<file path="config.mk">
export PLATFORM = ihp-sg13g2
export DESIGN_NAME = mem_req_ctrl_flat
export DESIGN_NICKNAME = d
export VERILOG_FILES = /design/src/rtl/mem_req_ctrl_pkg.sv /design/src/rtl/mem_req_ctrl_if.sv /design/src/rtl/mem_req_ctrl_load_align.sv /design/src/rtl/mem_req_ctrl.sv /design/src/flat_wrapper.sv
export SDC_FILE = /design/constraint.sdc
export NUM_CORES = 1
export LEC_CHECK = 0
export BUFFER_PORTS_ARGS = -buffer_cell sg13g2_buf_2
export CAP_MARGIN = 20
export CELL_PAD_IN_SITES_DETAIL_PLACEMENT = 0
export CELL_PAD_IN_SITES_GLOBAL_PLACEMENT = 2
export CORE_MARGIN = 30
export CORE_UTILIZATION = 37
export CTS_BUF_LIST = sg13g2_buf_8
export DETAILED_ROUTE_END_ITERATION = 10
export PLACE_DENSITY_LB_ADDON = 0.1
export SYNTH_ARGS = -nofsm -noshare
export SYNTH_HDL_FRONTEND = slang
export SYNTH_SLANG_ARGS = --single-unit
</file>
<file path="constraint.sdc">
create_clock -name clk -period 8 [get_ports clk]
set_input_delay 0.8 -clock clk [delete_from_list [all_inputs] [get_ports clk]]
set_output_delay 0.8 -clock clk [all_outputs]
set_load 0.02 [all_outputs]
</file>
<file path="src/rtl/mem_req_ctrl_pkg.sv">
// Shared types for the memory request controller: commit-side tag/record types
// plus request, size and FSM state types with small decode helpers.
package commit_pkg;
  localparam int PREG_ADDR_W = 6;
  typedef logic [PREG_ADDR_W-1:0] preg_addr_t;

  typedef struct packed {
    logic       valid;
    preg_addr_t preg;
    logic [31:0] data;
    logic       adel;
    logic       ades;
  } mem_commit_t;
endpackage

package mem_pkg;
  import commit_pkg::*;

  typedef enum logic [1:0] {
    SZ_BYTE = 2'd0,
    SZ_HALF = 2'd1,
    SZ_WORD = 2'd2
  } mem_size_t;

  typedef enum logic [1:0] {
    ST_IDLE = 2'd0,
    ST_ADDR = 2'd1,
    ST_DATA = 2'd2
  } mem_state_t;

  typedef struct packed {
    logic [31:0] addr;
    logic [31:0] wdata;
    mem_size_t   size;
    logic        store;
    logic        is_signed;
    preg_addr_t  preg;
  } mem_req_t;

  // Encoding 3 is not a legal size; the bus sees it as a word access.
  function automatic mem_size_t norm_size(input logic [1:0] s);
    case (s)
      2'd0:    return SZ_BYTE;
      2'd1:    return SZ_HALF;
      default: return SZ_WORD;
    endcase
  endfunction

  function automatic logic is_misaligned(input logic [1:0] lo, input mem_size_t s);
    return ((s == SZ_HALF) && lo[0]) || ((s == SZ_WORD) && (lo != 2'b00));
  endfunction

  function automatic logic [31:0] lane_replicate(input logic [31:0] w, input mem_size_t s);
    case (s)
      SZ_BYTE: return {4{w[7:0]}};
      SZ_HALF: return {2{w[15:0]}};
      default: return w;
    endcase
  endfunction
endpackage

</file>
<file path="src/rtl/mem_req_ctrl_if.sv">
// SRAM-like data bus between the request controller (master) and memory (slave).
interface mem_req_ctrl_if;
  logic        data_req;
  logic        data_wr;
  logic [1:0]  data_size;
  logic [31:0] data_addr;
  logic [31:0] data_wdata;
  logic        data_addr_ok;
  logic        data_data_ok;
  logic [31:0] data_rdata;

  modport master (
    output data_req, data_wr, data_size, data_addr, data_wdata,
    input  data_addr_ok, data_data_ok, data_rdata
  );

  modport slave (
    input  data_req, data_wr, data_size, data_addr, data_wdata,
    output data_addr_ok, data_data_ok, data_rdata
  );
endinterface

</file>
<file path="src/rtl/mem_req_ctrl_load_align.sv">
// Picks the addressed byte/half out of a bus read word and sign/zero-extends it.
module mem_load_align
  import mem_pkg::*;
(
  input  logic [31:0] rdata,
  input  logic [1:0]  addr_lo,
  input  mem_size_t   size,
  input  logic        is_signed,
  output logic [31:0] data
);
  logic [7:0]  lane      [4];
  logic [15:0] half_lane [2];
  logic [7:0]  byte_v;
  logic [15:0] half_v;

  for (genvar gi = 0; gi < 4; gi++) begin : g_lane
    assign lane[gi] = rdata[8*gi +: 8];
  end

  for (genvar gi = 0; gi < 2; gi++) begin : g_half
    assign half_lane[gi] = rdata[16*gi +: 16];
  end

  assign byte_v = lane[addr_lo];
  assign half_v = half_lane[addr_lo[1]];

  always_comb begin
    case (size)
      SZ_BYTE: data = {{24{is_signed & byte_v[7]}}, byte_v};
      SZ_HALF: data = {{16{is_signed & half_v[15]}}, half_v};
      default: data = rdata;
    endcase
  end
endmodule

</file>
<file path="src/rtl/mem_req_ctrl.sv">
// Single-outstanding load/store controller: issue port -> SRAM-like bus -> one
// completion to commit. Flush cancels the completion, never a started bus access.
module mem_req_ctrl
  import mem_pkg::*;
  import commit_pkg::*;
#(
  parameter int PREG_W = 6
) (
  input  logic              clk,
  input  logic              reset,
  input  logic              mem_issued,
  input  logic [31:0]       req_addr,
  input  logic [31:0]       req_wdata,
  input  logic [1:0]        req_size,
  input  logic              req_store,
  input  logic              req_signed,
  input  logic [PREG_W-1:0] req_preg,
  input  logic              flush,
  output logic              wait_mem,
  mem_req_ctrl_if.master    bus,
  output logic              mc_valid,
  output logic [PREG_W-1:0] mc_preg,
  output logic [31:0]       mc_data,
  output logic              mc_adel,
  output logic              mc_ades
);
  mem_state_t  state_q, state_d;
  mem_req_t    req_q, req_d, new_req;
  mem_commit_t mc_q, mc_d;
  logic        killed_q, killed_d;
  logic        mis_q, mis_d;
  logic [31:0] load_data;
  logic        mc_kill;

  // Write data is lane-replicated at accept time so the bus fields come straight from flops.
  always_comb begin
    new_req           = '0;
    new_req.addr      = req_addr;
    new_req.size      = norm_size(req_size);
    new_req.wdata     = lane_replicate(req_wdata, norm_size(req_size));
    new_req.store     = req_store;
    new_req.is_signed = req_signed;
    new_req.preg      = preg_addr_t'(req_preg);
  end

  mem_load_align u_align (
    .rdata     (bus.data_rdata),
    .addr_lo   (req_q.addr[1:0]),
    .size      (req_q.size),
    .is_signed (req_q.is_signed),
    .data      (load_data)
  );

  always_comb begin
    state_d  = state_q;
    req_d    = req_q;
    killed_d = killed_q;
    mis_d    = 1'b0;
    mc_d     = '0;
    case (state_q)
      ST_IDLE: begin
        if (mem_issued && !flush) begin
          if (is_misaligned(new_req.addr[1:0], new_req.size)) begin
            mis_d      = 1'b1;
            mc_d.valid = 1'b1;
            mc_d.preg  = new_req.preg;
            mc_d.data  = new_req.addr;
            mc_d.adel  = ~new_req.store;
            mc_d.ades  = new_req.store;
          end else begin
            req_d   = new_req;
            state_d = ST_ADDR;
          end
        end
      end
      ST_ADDR: begin
        if (flush) killed_d = 1'b1;
        if (bus.data_addr_ok) state_d = ST_DATA;
      end
      ST_DATA: begin
        if (flush) killed_d = 1'b1;
        if (bus.data_data_ok) begin
          state_d  = ST_IDLE;
          killed_d = 1'b0;
          if (!killed_q && !flush) begin
            mc_d.valid = 1'b1;
            mc_d.preg  = req_q.preg;
            mc_d.data  = req_q.store ? 32'h0 : load_data;
          end
        end
      end
      default: state_d = ST_IDLE;
    endcase
  end

  always_ff @(posedge clk or posedge reset) begin
    if (reset) begin
      state_q  <= ST_IDLE;
      req_q    <= '0;
      killed_q <= 1'b0;
      mis_q    <= 1'b0;
      mc_q     <= '0;
    end else begin
      state_q  <= state_d;
      req_q    <= req_d;
      killed_q <= killed_d;
      mis_q    <= mis_d;
      mc_q     <= mc_d;
    end
  end

  assign wait_mem       = (state_q != ST_IDLE);
  assign bus.data_req   = (state_q == ST_ADDR);
  assign bus.data_wr    = req_q.store;
  assign bus.data_size  = req_q.size;
  assign bus.data_addr  = req_q.addr;
  assign bus.data_wdata = req_q.wdata;

  // A misaligned fault pulse is already visible when its flush window arrives, so gate it here.
  assign mc_kill  = mis_q & flush;
  assign mc_valid = mc_q.valid & ~mc_kill;
  assign mc_preg  = mc_kill ? '0 : PREG_W'(mc_q.preg);
  assign mc_data  = mc_kill ? 32'h0 : mc_q.data;
  assign mc_adel  = mc_q.adel & ~mc_kill;
  assign mc_ades  = mc_q.ades & ~mc_kill;
endmodule

</file>
<file path="src/flat_wrapper.sv">
// flat-port wrapper written by rule: the top's interface ports become plain ports
module mem_req_ctrl_flat import mem_pkg::*; import commit_pkg::*;
#(
  parameter int PREG_W = 6
)
  (clk, reset, mem_issued, req_addr, req_wdata, req_size, req_store, req_signed, req_preg, flush, wait_mem, mc_valid, mc_preg, mc_data, mc_adel, mc_ades, bus_data_req, bus_data_wr, bus_data_size, bus_data_addr, bus_data_wdata, bus_data_addr_ok, bus_data_data_ok, bus_data_rdata);
  mem_req_ctrl_if bus_i ();
  input  logic clk;
  input  logic reset;
  input  logic mem_issued;
  input  logic [31:0] req_addr;
  input  logic [31:0] req_wdata;
  input  logic [1:0] req_size;
  input  logic req_store;
  input  logic req_signed;
  input  logic [PREG_W-1:0] req_preg;
  input  logic flush;
  output logic wait_mem;
  output logic mc_valid;
  output logic [PREG_W-1:0] mc_preg;
  output logic [31:0] mc_data;
  output logic mc_adel;
  output logic mc_ades;
  output wire logic [$bits(bus_i.data_req)-1:0] bus_data_req;
  output wire logic [$bits(bus_i.data_wr)-1:0] bus_data_wr;
  output wire logic [$bits(bus_i.data_size)-1:0] bus_data_size;
  output wire logic [$bits(bus_i.data_addr)-1:0] bus_data_addr;
  output wire logic [$bits(bus_i.data_wdata)-1:0] bus_data_wdata;
  input wire logic [$bits(bus_i.data_addr_ok)-1:0] bus_data_addr_ok;
  input wire logic [$bits(bus_i.data_data_ok)-1:0] bus_data_data_ok;
  input wire logic [$bits(bus_i.data_rdata)-1:0] bus_data_rdata;
  assign bus_data_req = bus_i.data_req;
  assign bus_data_wr = bus_i.data_wr;
  assign bus_data_size = bus_i.data_size;
  assign bus_data_addr = bus_i.data_addr;
  assign bus_data_wdata = bus_i.data_wdata;
  assign bus_i.data_addr_ok = bus_data_addr_ok;
  assign bus_i.data_data_ok = bus_data_data_ok;
  assign bus_i.data_rdata = bus_data_rdata;
  mem_req_ctrl #(.PREG_W(PREG_W)) u_core (.clk(clk), .reset(reset), .mem_issued(mem_issued), .req_addr(req_addr), .req_wdata(req_wdata), .req_size(req_size), .req_store(req_store), .req_signed(req_signed), .req_preg(req_preg), .flush(flush), .wait_mem(wait_mem), .bus(bus_i), .mc_valid(mc_valid), .mc_preg(mc_preg), .mc_data(mc_data), .mc_adel(mc_adel), .mc_ades(mc_ades));
endmodule
</file>
==> results of run 1 <==
[worst register-to-register path, delay by kind of cell, from the launching register on]
kind            cells  stage delay, ps
buf+inv             3             630
compound gates      1             110
flops               1             210
simple gates        3             690
[final cells by class]
cell class                 count  share of cell area
timing repair buffer         287               0.181
clock buffer                  49              0.0841
clock inverter                 9             0.00357
sequential                   119               0.424
inverter                      10             0.00396
multi-input combinational    371               0.303
[synthesized netlist by cell type, types with 4 or more instances]
| cell type | number | area (um^2) |
|---|---|---|
| and4_1 | 8 | 116 |
| buf_1 | 84 | 610 |
| nand2_1 | 73 | 530 |
| nand3_1 | 11 | 99.8 |
| a22oi_1 | 22 | 239 |
| nand2b_1 | 15 | 136 |
| nand3b_1 | 6 | 76.2 |
| and2_1 | 42 | 381 |
| or2_1 | 5 | 45.4 |
| inv_1 | 10 | 54.4 |
| mux2_1 | 80 | 1450 |
| buf_4 | 11 | 160 |
| a21oi_1 | 24 | 218 |
| o21ai_1 | 44 | 399 |
| buf_2 | 9 | 81.6 |
| nor2_1 | 4 | 29.0 |
| nor2b_1 | 22 | 200 |
| dfrbpq_1 | 119 | 5830 |
[state kept, by name, summed over array words and instances (netlist names)]
name and cells:
u_core.killed_q 1, u_core.bus.data_wr 1, u_core.state_q 2, u_core.mis_q 1
u_core.mc_q 41, u_core.bus.data_wdata 32, u_core.req_q 7, u_core.bus.data_addr 32
u_core.bus.data_size 2
[kinds of logic after synthesis]
logic type,Yosys count
AO/OA/AOI/OAI,93
AND/OR/NAND/NOR,196
buffers and inverters,120
flip-flops,119
multiplexers,82
[final timing paths]
check / endpoint / slack [ps] / cells after the start
worst max-delay path: mc_valid / 5380 / 7
worst min register to register: u_core.bus.data_wdata[20] / 280 / 2
min in group asynchronous: u_core.state_q[0] / 930 / 2
worst min-delay path: u_core.bus.data_wdata[20] / 280 / 2
max in group asynchronous: u_core.mc_q[4] / 6100 / 6
worst max register to register: u_core.mc_q[22] / 6230 / 7
[per-layer routing]
metal	vias to the layer above	share of wire
Metal1	2556	-
Metal2	2249	0.52
Metal3	59	0.46
Metal4	0	0.017
Metal5	-	0
[power breakdown]
part	switching, mW	internal, mW
Sequential	0.0489	0.978
Combinational	0.217	0.186
Clock	0.206	0.450
Total	0.472	1.61
[metrics by stage]
step / setup slack, ps / utilization / cells
3_5_place_dp: 5350 / 0.426 / 787
4_1_cts: 5350 / 0.467 / 845
5_1_grt: 5230 / 0.467 / 845
3_3_place_gp: 5380 / 0.426 / 787
2_1_floorplan: 4950 / - / 610
6_report: 5380 / 0.467 / 845
==> reports/results.tsv, run 1 <==
metric	value	unit
Initial Util	0.378	
CP Cell Sequence	buf_2 -> nand2_1 -> buf_1 -> buf_1 -> buf_1 -> and2_1 -> buf_2	
Slew @ Worst Pin	516	ps
commonest non-fill, non-tap cell in the layout	buf_2	
Worst Hold Launch	u_core.bus.data_wdata[20]	
Routed WL	30500	um
leakage power total	1070	nW
TAP cells	0	
Post CTS Setup Buffer Count	0	
Syn Inst Count	610	
fin area	13700	um^2
GRT Util Overall	0.0742	
Metal4 WL	513	um
Slew headroom	0.794	
vias in the first global route	5267	
Metal3 wire len	14000	um
post-synthesis compound-gate area fraction	0.0810	
Req. time, crit path	7200	ps
CTS tree	built	
synth unique cells	29	
CP endpoint kind	output port	
Hold-fix buffers, CTS	0	
Reg clk slew, reported paths	20	ps
Post-DP HPWL	25600	um
Worst Path Max Fanout	8	
XOR/XNOR Fraction of Synth Area	0	
Root Driver	buf_8	
post-cts resize count	0	
final setup violation count	0	
mean number of vias per cell	5.76	
post-synthesis register bit count	119	
worst-skew pair later-pin latency	300	ps
Slew Limit Fails	0	
crit share post-route	0.327	
RSZ-0062 raised after global routing	no	
Pwr Density	152	nW/um^2
Cell Rows	45	
Metal2 Wirelength	16000	um
via count	4864	
worst r2r src	u_core.state_q[0]	
crit path DAT	1820	ps
HP Class	reg -> reg	
busiest grt layer	Metal2	
TritonCTS Buffers	49	
syn_nets	722	
Buf+Inv Stages, Crit Path	5	
Worst Setup Path Type	in -> out	
Ys Warns	1	
Setup crit start	flush	
max-fanout violation count	1	
Post-DP Area	12500	um^2
IO buf count	221	
DRT antenna net count	0	
Antenna diodes	0	
# IOs	222	
number of max-cap violations	0	
total design power	2.09	mW
Synth Flop Type	dfrbpq_1	
Starting DRT DRC Count	195	
setup_tns	0	ps
min Tclk post-route	2620	ps
failing checks	max-fanout violations	
Max VDD drop	1720	uV
H-tree Lvls	5	
most frequent cells in the layout	221 x buf_2, 119 x dfrbpq_1, 80 x mux2_1, 73 x nand2_1, 66 x buf_1	
largest net degree at the start of global routing	17	
Die Span Y	233	um
Metal4 GRT Util	0	
Max Root-Sink Buffers	3	
Die ar.	54400	um^2
Worst Skew	5.05	ps
grt ovf	0	
hold slack	285	ps
crit start category	input pin	
slowest CP cell	buf_1	
width of the die	233	um
crit-path max cell delay	210	ps
Core ar.	29400	um^2
post-synthesis mux area share	0.138	
Global Route Metal3 Usage	0.120	
first-pass GRT wire length	43200	um
fraction of layout cells with a size suffix above 1	0.325	
main combinational cell family by area after synthesis	simple AND/OR/NAND/NOR gates	
Avg WL per Cell	36.2	um
mapped cell area	11100	um^2
simple-gate portion of the synthesized area	0.156	
GRT Metal2 Usage	0.183	
initial antenna violation count	0	
Seq. cell area	5830	um^2
Fmax	382	MHz
average size of a mapped cell	18.2	um^2
status	finished, violations left	
# DRC	0	
Num Clock Sinks	119	
post-synthesis sequential area ratio	0.525	
fill count	1782	
cell mode on critical path	buf_1	
Layout Nets	950	
DRT Pass-1 Iters	4	
final hold violations	0	
Final GP Congestion	0.580	
layout overhead on the synthesized area	23.7	%
Multi-input gate area	4160	um^2
CP top delay family	buffers and inverters	
(Power assumes the default switching activity.)
==> run 2: changes to the inputs <==
Settings changed: CORE_UTILIZATION 37 to 34.
Clock period 8 ns to 2.7 ns, I/O delays scaled along.
==> run 2 against run 1 <==
  * The flow still finishes with violations (max-fanout violations)
  * Routed wire length grew 1.1%
  * Power grew to 3.0 times the previous value
  * Combinational power rose to 3.0 times the previous value
  * Sequential share of layout area down 0.17 points
  * Critical endpoint is now mc_preg[2]
  * Non-clock buffer count increased by 7
  * Global-route usage is 0.42 points lower
  * Cell count grew 0.83%
  * First-iteration DRC count down 8.7%
  * Register-to-register slack got worse by 5000 ps
  * Via count rose by 0.35%
  * Count of clock-buffer cells in the layout did not move
==> reports/results.tsv, run 2 (synthesis results as in run 1) <==
metric	value	unit
status	finished, violations left	
failing checks	max-fanout violations	
# IOs	222	
crit start category	flop	
most flop-heavy register	u_core.mc_q	
Fmax	626	MHz
CTS tree	built	
Slew Limit Fails	0	
number of max-cap violations	0	
Avg WL per Cell	36.2	um
post-cts resize count	0	
Hold-fix buffers, CTS	0	
fill count	1970	
min Tclk post-route	1600	ps
mean number of vias per cell	5.73	
Root Driver	buf_8	
worst-skew pair later-pin latency	300	ps
fraction of layout cells with a size suffix above 1	0.326	
max-fanout violation count	1	
first-pass GRT wire length	43500	um
Routed WL	30900	um
Post CTS Setup Buffer Count	0	
RSZ-0062 raised after global routing	no	
HP Class	in -> reg	
Die Span Y	241	um
Num Clock Sinks	119	
crit path DAT	1330	ps
slowest CP cell	buf_1	
layout overhead on the synthesized area	24.2	%
non-filler instance count after layout	852	
Worst Path Max Fanout	8	
Pwr Density	449	nW/um^2
H-tree Lvls	5	
DRT antenna net count	0	
Reg2Reg Setup Slack	1210	ps
largest net degree at the start of global routing	17	
Seq. cell area	5830	um^2
CP Cell Sequence	nand2_1 -> buf_1 -> buf_1 -> buf_1 -> and2_1 -> buf_2	
Max VDD drop	9370	uV
cell mode on critical path	buf_1	
Initial Util	0.346	
Slew headroom	0.855	
Cell Rows	47	
initial antenna violation count	0	
crit share post-route	0.591	
Post-DP Area	12600	um^2
crit-path max cell delay	190	ps
total design power	6.19	mW
Post-Place Setup Slack	936	ps
DRT Pass-1 Iters	4	
Req. time, crit path	2430	ps
Antenna diodes	0	
via count	4881	
Multi-input gate area	4160	um^2
IO buf count	221	
Final GP Congestion	0.570	
Reg clk slew, reported paths	20	ps
Cells after DPL	794	
setup ws final	1100	ps
fin area	13800	um^2
TAP cells	0	
width of the die	241	um
Starting DRT DRC Count	178	
Max Root-Sink Buffers	3	
final setup violation count	0	
final hold violations	0	
grt ovf	0	
most frequent cells in the layout	224 x buf_2, 119 x dfrbpq_1, 80 x mux2_1, 73 x nand2_1, 70 x buf_1	
GRT Util Overall	0.0700	
leakage power total	1230	nW
Worst Setup Path Type	reg -> out	
max reg flops	41	
vias in the first global route	5389	
Post-DP HPWL	25900	um
Worst Skew	6.01	ps
# DRC	0	
Layout Nets	957	
TritonCTS Buffers	49	
setup_tns	0	ps
Die ar.	57900	um^2
commonest non-fill, non-tap cell in the layout	buf_2	
Slew @ Worst Pin	364	ps
Core ar.	32100	um^2
CP endpoint kind	output port	
-- run 2: path summary, 6_finish.rpt --
kind / startpoint / to / cells past startpoint
worst max-delay path: u_core.mis_q / mc_preg[2] / 6
worst min-delay path: req_store / u_core.mc_q[1] / 2
worst max register to register: u_core.state_q[0] / u_core.mc_q[25] / 7
worst min register to register: u_core.bus.data_wdata[19] / u_core.bus.data_wdata[19] / 2
max in group asynchronous: reset / u_core.bus.data_addr[3] / 5
min in group asynchronous: reset / u_core.bus.data_wdata[29] / 2
-- run 2: power by group --
part | switching [mW] | internal, mW | total (mW)
registers | 0.139 | 2.90 | 3.04
clock network | 0.617 | 1.33 | 1.95
logic | 0.647 | 0.556 | 1.20
-- run 2: critical path, delay by kind of cell (launching register included) --
family | cells | cell delay (ps)
buf+inv | 4 | 630
simple gates | 2 | 220
flops | 1 | 160
-- run 2: routing by layer --
layer,vias to the layer above,part of all wire,GRT usage,wire (um)
Metal5,-,0,0,0
Metal4,0,0.0059,0,182
Metal3,42,0.46,0.117,14300
Metal1,2583,-,-,-
Metal2,2256,0.53,0.169,16400
-- run 2: area by class of cell --
| class | count | area share |
|---|---|---|
| clock buffers | 49 | 0.0838 |
| clock inverters | 9 | 0.00355 |
| inverters | 10 | 0.00395 |
| multi-input cells | 371 | 0.302 |
| flip-flops and latches | 119 | 0.423 |
| repair buffers | 294 | 0.184 |
-- run 2: per-stage QoR --
| step | hold slack [ps] | util |
|---|---|---|
| after global placement | 281 | 0.393 |
| after floorplan | 260 | - |
| final | 113 | 0.430 |
| after CTS | 91.9 | 0.430 |
| after global routing | 80.8 | 0.430 |
| after detailed placement | 284 | 0.393 |
==> run 3: changes to the inputs <==
Clock period 2.7 ns to 1.5 ns, I/O delays scaled along.
==> run 3 against run 2 <==
  * The flow still finishes with violations (max-fanout violations)
  * Cell count rose by 4.6%
  * Sequential power grew 80%
  * Via count increased by 4.1%
  * Register-to-register slack got worse by 970 ps
  * Sequential share of layout area is 1.8 points lower
  * Utilization is 1.9 points higher
  * Clock skew rose by 6.3 ps
==> reports/results.tsv, run 3 (synthesis results as in run 1) <==
metric	value	unit
status	finished, violations left	
failing checks	max-fanout violations	
crit-path max cell delay	180	ps
final setup violation count	0	
most flop-heavy register	u_core.mc_q	
Layout Nets	996	
Pwr Density	780	nW/um^2
Die Span Y	241	um
Post-DP Area	12700	um^2
Worst Skew	12.4	ps
DRT antenna net count	0	
setup_tns	0	ps
width of the die	241	um
Root Driver	buf_8	
# IOs	222	
via count	5083	
TritonCTS Buffers	49	
RSZ-0062 raised after global routing	no	
Post-DP HPWL	26300	um
largest net degree at the start of global routing	17	
fill count	1961	
initial antenna violation count	0	
Initial Util	0.346	
worst-skew pair later-pin latency	310	ps
min Tclk post-route	1260	ps
Num Clock Sinks	119	
Slew @ Worst Pin	343	ps
Starting DRT DRC Count	170	
Routed WL	32200	um
Cells after DPL	804	
final core occ	0.449	
DRT Pass-1 Iters	4	
Die ar.	57900	um^2
GRT Util Overall	0.0722	
crit path DAT	1440	ps
most frequent cells in the layout	236 x buf_2, 119 x dfrbpq_1, 80 x mux2_1, 73 x nand2_1, 63 x buf_1	
CP top delay family	buffers and inverters	
final hold violations	0	
vias in the first global route	5602	
post-cts resize count	0	
Core ar.	32100	um^2
first-pass GRT wire length	45000	um
non-filler instance count after layout	891	
# DRC	0	
CTS tree	built	
Reg clk slew, reported paths	30	ps
Cell Rows	47	
slowest CP cell	nand4_1	
commonest non-fill, non-tap cell in the layout	buf_2	
CP endpoint kind	flop	
max-fanout violation count	1	
Avg WL per Cell	36.1	um
Max Root-Sink Buffers	3	
HP Class	in -> reg	
crit start category	flop	
Final GP Congestion	0.584	
crit share post-route	0.840	
Slew headroom	0.863	
leakage power total	1200	nW
IO buf count	221	
Worst Path Max Fanout	8	
CP Cell Sequence	buf_1 -> nor2b_1 -> nand4_1 -> buf_4 -> buf_4 -> buf_1 -> mux2_1	
Slew Limit Fails	0	
fraction of layout cells with a size suffix above 1	0.332	
H-tree Lvls	5	
Max VDD drop	8830	uV
total design power	11.2	mW
Fmax	794	MHz
TAP cells	0	
Req. time, crit path	1680	ps
Buf+Inv Stages, Crit Path	4	
max reg flops	41	
fin area	14400	um^2
layout overhead on the synthesized area	29.7	%
Worst Setup Path Type	reg -> reg	
grt ovf	0	
mean number of vias per cell	5.70	
number of max-cap violations	0	
Antenna diodes	0	
[run 3: cell types whose count changed in the layout (fill, tap and decap cells not counted)]
cell / before / now
buf_1: 70 / 63
dlygate4sd3_1: 0 / 29
buf_4: 0 / 5
buf_2: 224 / 236
inv_2: 0 / 1
inv_1: 19 / 18
[run 3: routing by layer]
metal | part of all wire | track usage | routed length (um)
Metal2 | 0.54 | 0.178 | 17300
Metal3 | 0.45 | 0.117 | 14500
Metal4 | 0.013 | 0 | 403
Metal5 | 0 | 0 | 0
[run 3: worst register-to-register path: cells and delay by family (launching register included)]
family                 cells  stage delay, ps
muxes                      1             170
and+or+nand+nor            2             260
DFF                        1             170
buffers and inverters      4             550
[run 3: where the power goes]
part	switching [mW]	total (mW)	internal (mW)
logic	1.17	2.22	1.05
clock network	1.12	3.52	2.40
registers	0.264	5.48	5.22
[run 3: layout make-up]
| class | instances | area (um^2) | share of cell area |
|---|---|---|---|
| Inverter | 10 | 56.2 | 0.00391 |
| Sequential cell | 119 | 5830 | 0.405 |
| Clock buffer | 49 | 1160 | 0.0803 |
| Multi-Input combinational cell | 371 | 4160 | 0.289 |
| Timing Repair Buffer | 333 | 3140 | 0.218 |
| Clock inverter | 9 | 49.0 | 0.00340 |
[run 3: path summary, 6_finish.rpt]
| path | start | endpoint | slack (ps) | depth (start not counted) |
|---|---|---|---|---|
| setup / recovery | u_core.state_q[1] | u_core.req_q[5] | 240 | 7 |
| hold / removal | req_addr[12] | u_core.mc_q[14] | 30 | 3 |
| setup reg to reg | u_core.state_q[1] | u_core.req_q[5] | 240 | 7 |
| hold reg to reg | u_core.bus.data_wdata[22] | u_core.bus.data_wdata[22] | 280 | 2 |
| max in group asynchronous | reset | u_core.mc_q[38] | 900 | 4 |
| min in group asynchronous | reset | u_core.bus.data_addr[5] | 140 | 2 |
[run 3: per-stage QoR]
stage | hold slack, ps | worst slack [ps]
finish | 26.8 | 240
global route | 0.268 | 116
CTS | 1.53 | 226
global placement | 273 | 275
floorplan | 203 | 98.6
detailed placement | 279 | 242
[run 3: what timing repair did]
action / 4_1_cts / 5_1_grt
endpoints found under the hold margin: 3 / 31
setup buffers: 0 / 0
hold buffers: 2 / 27
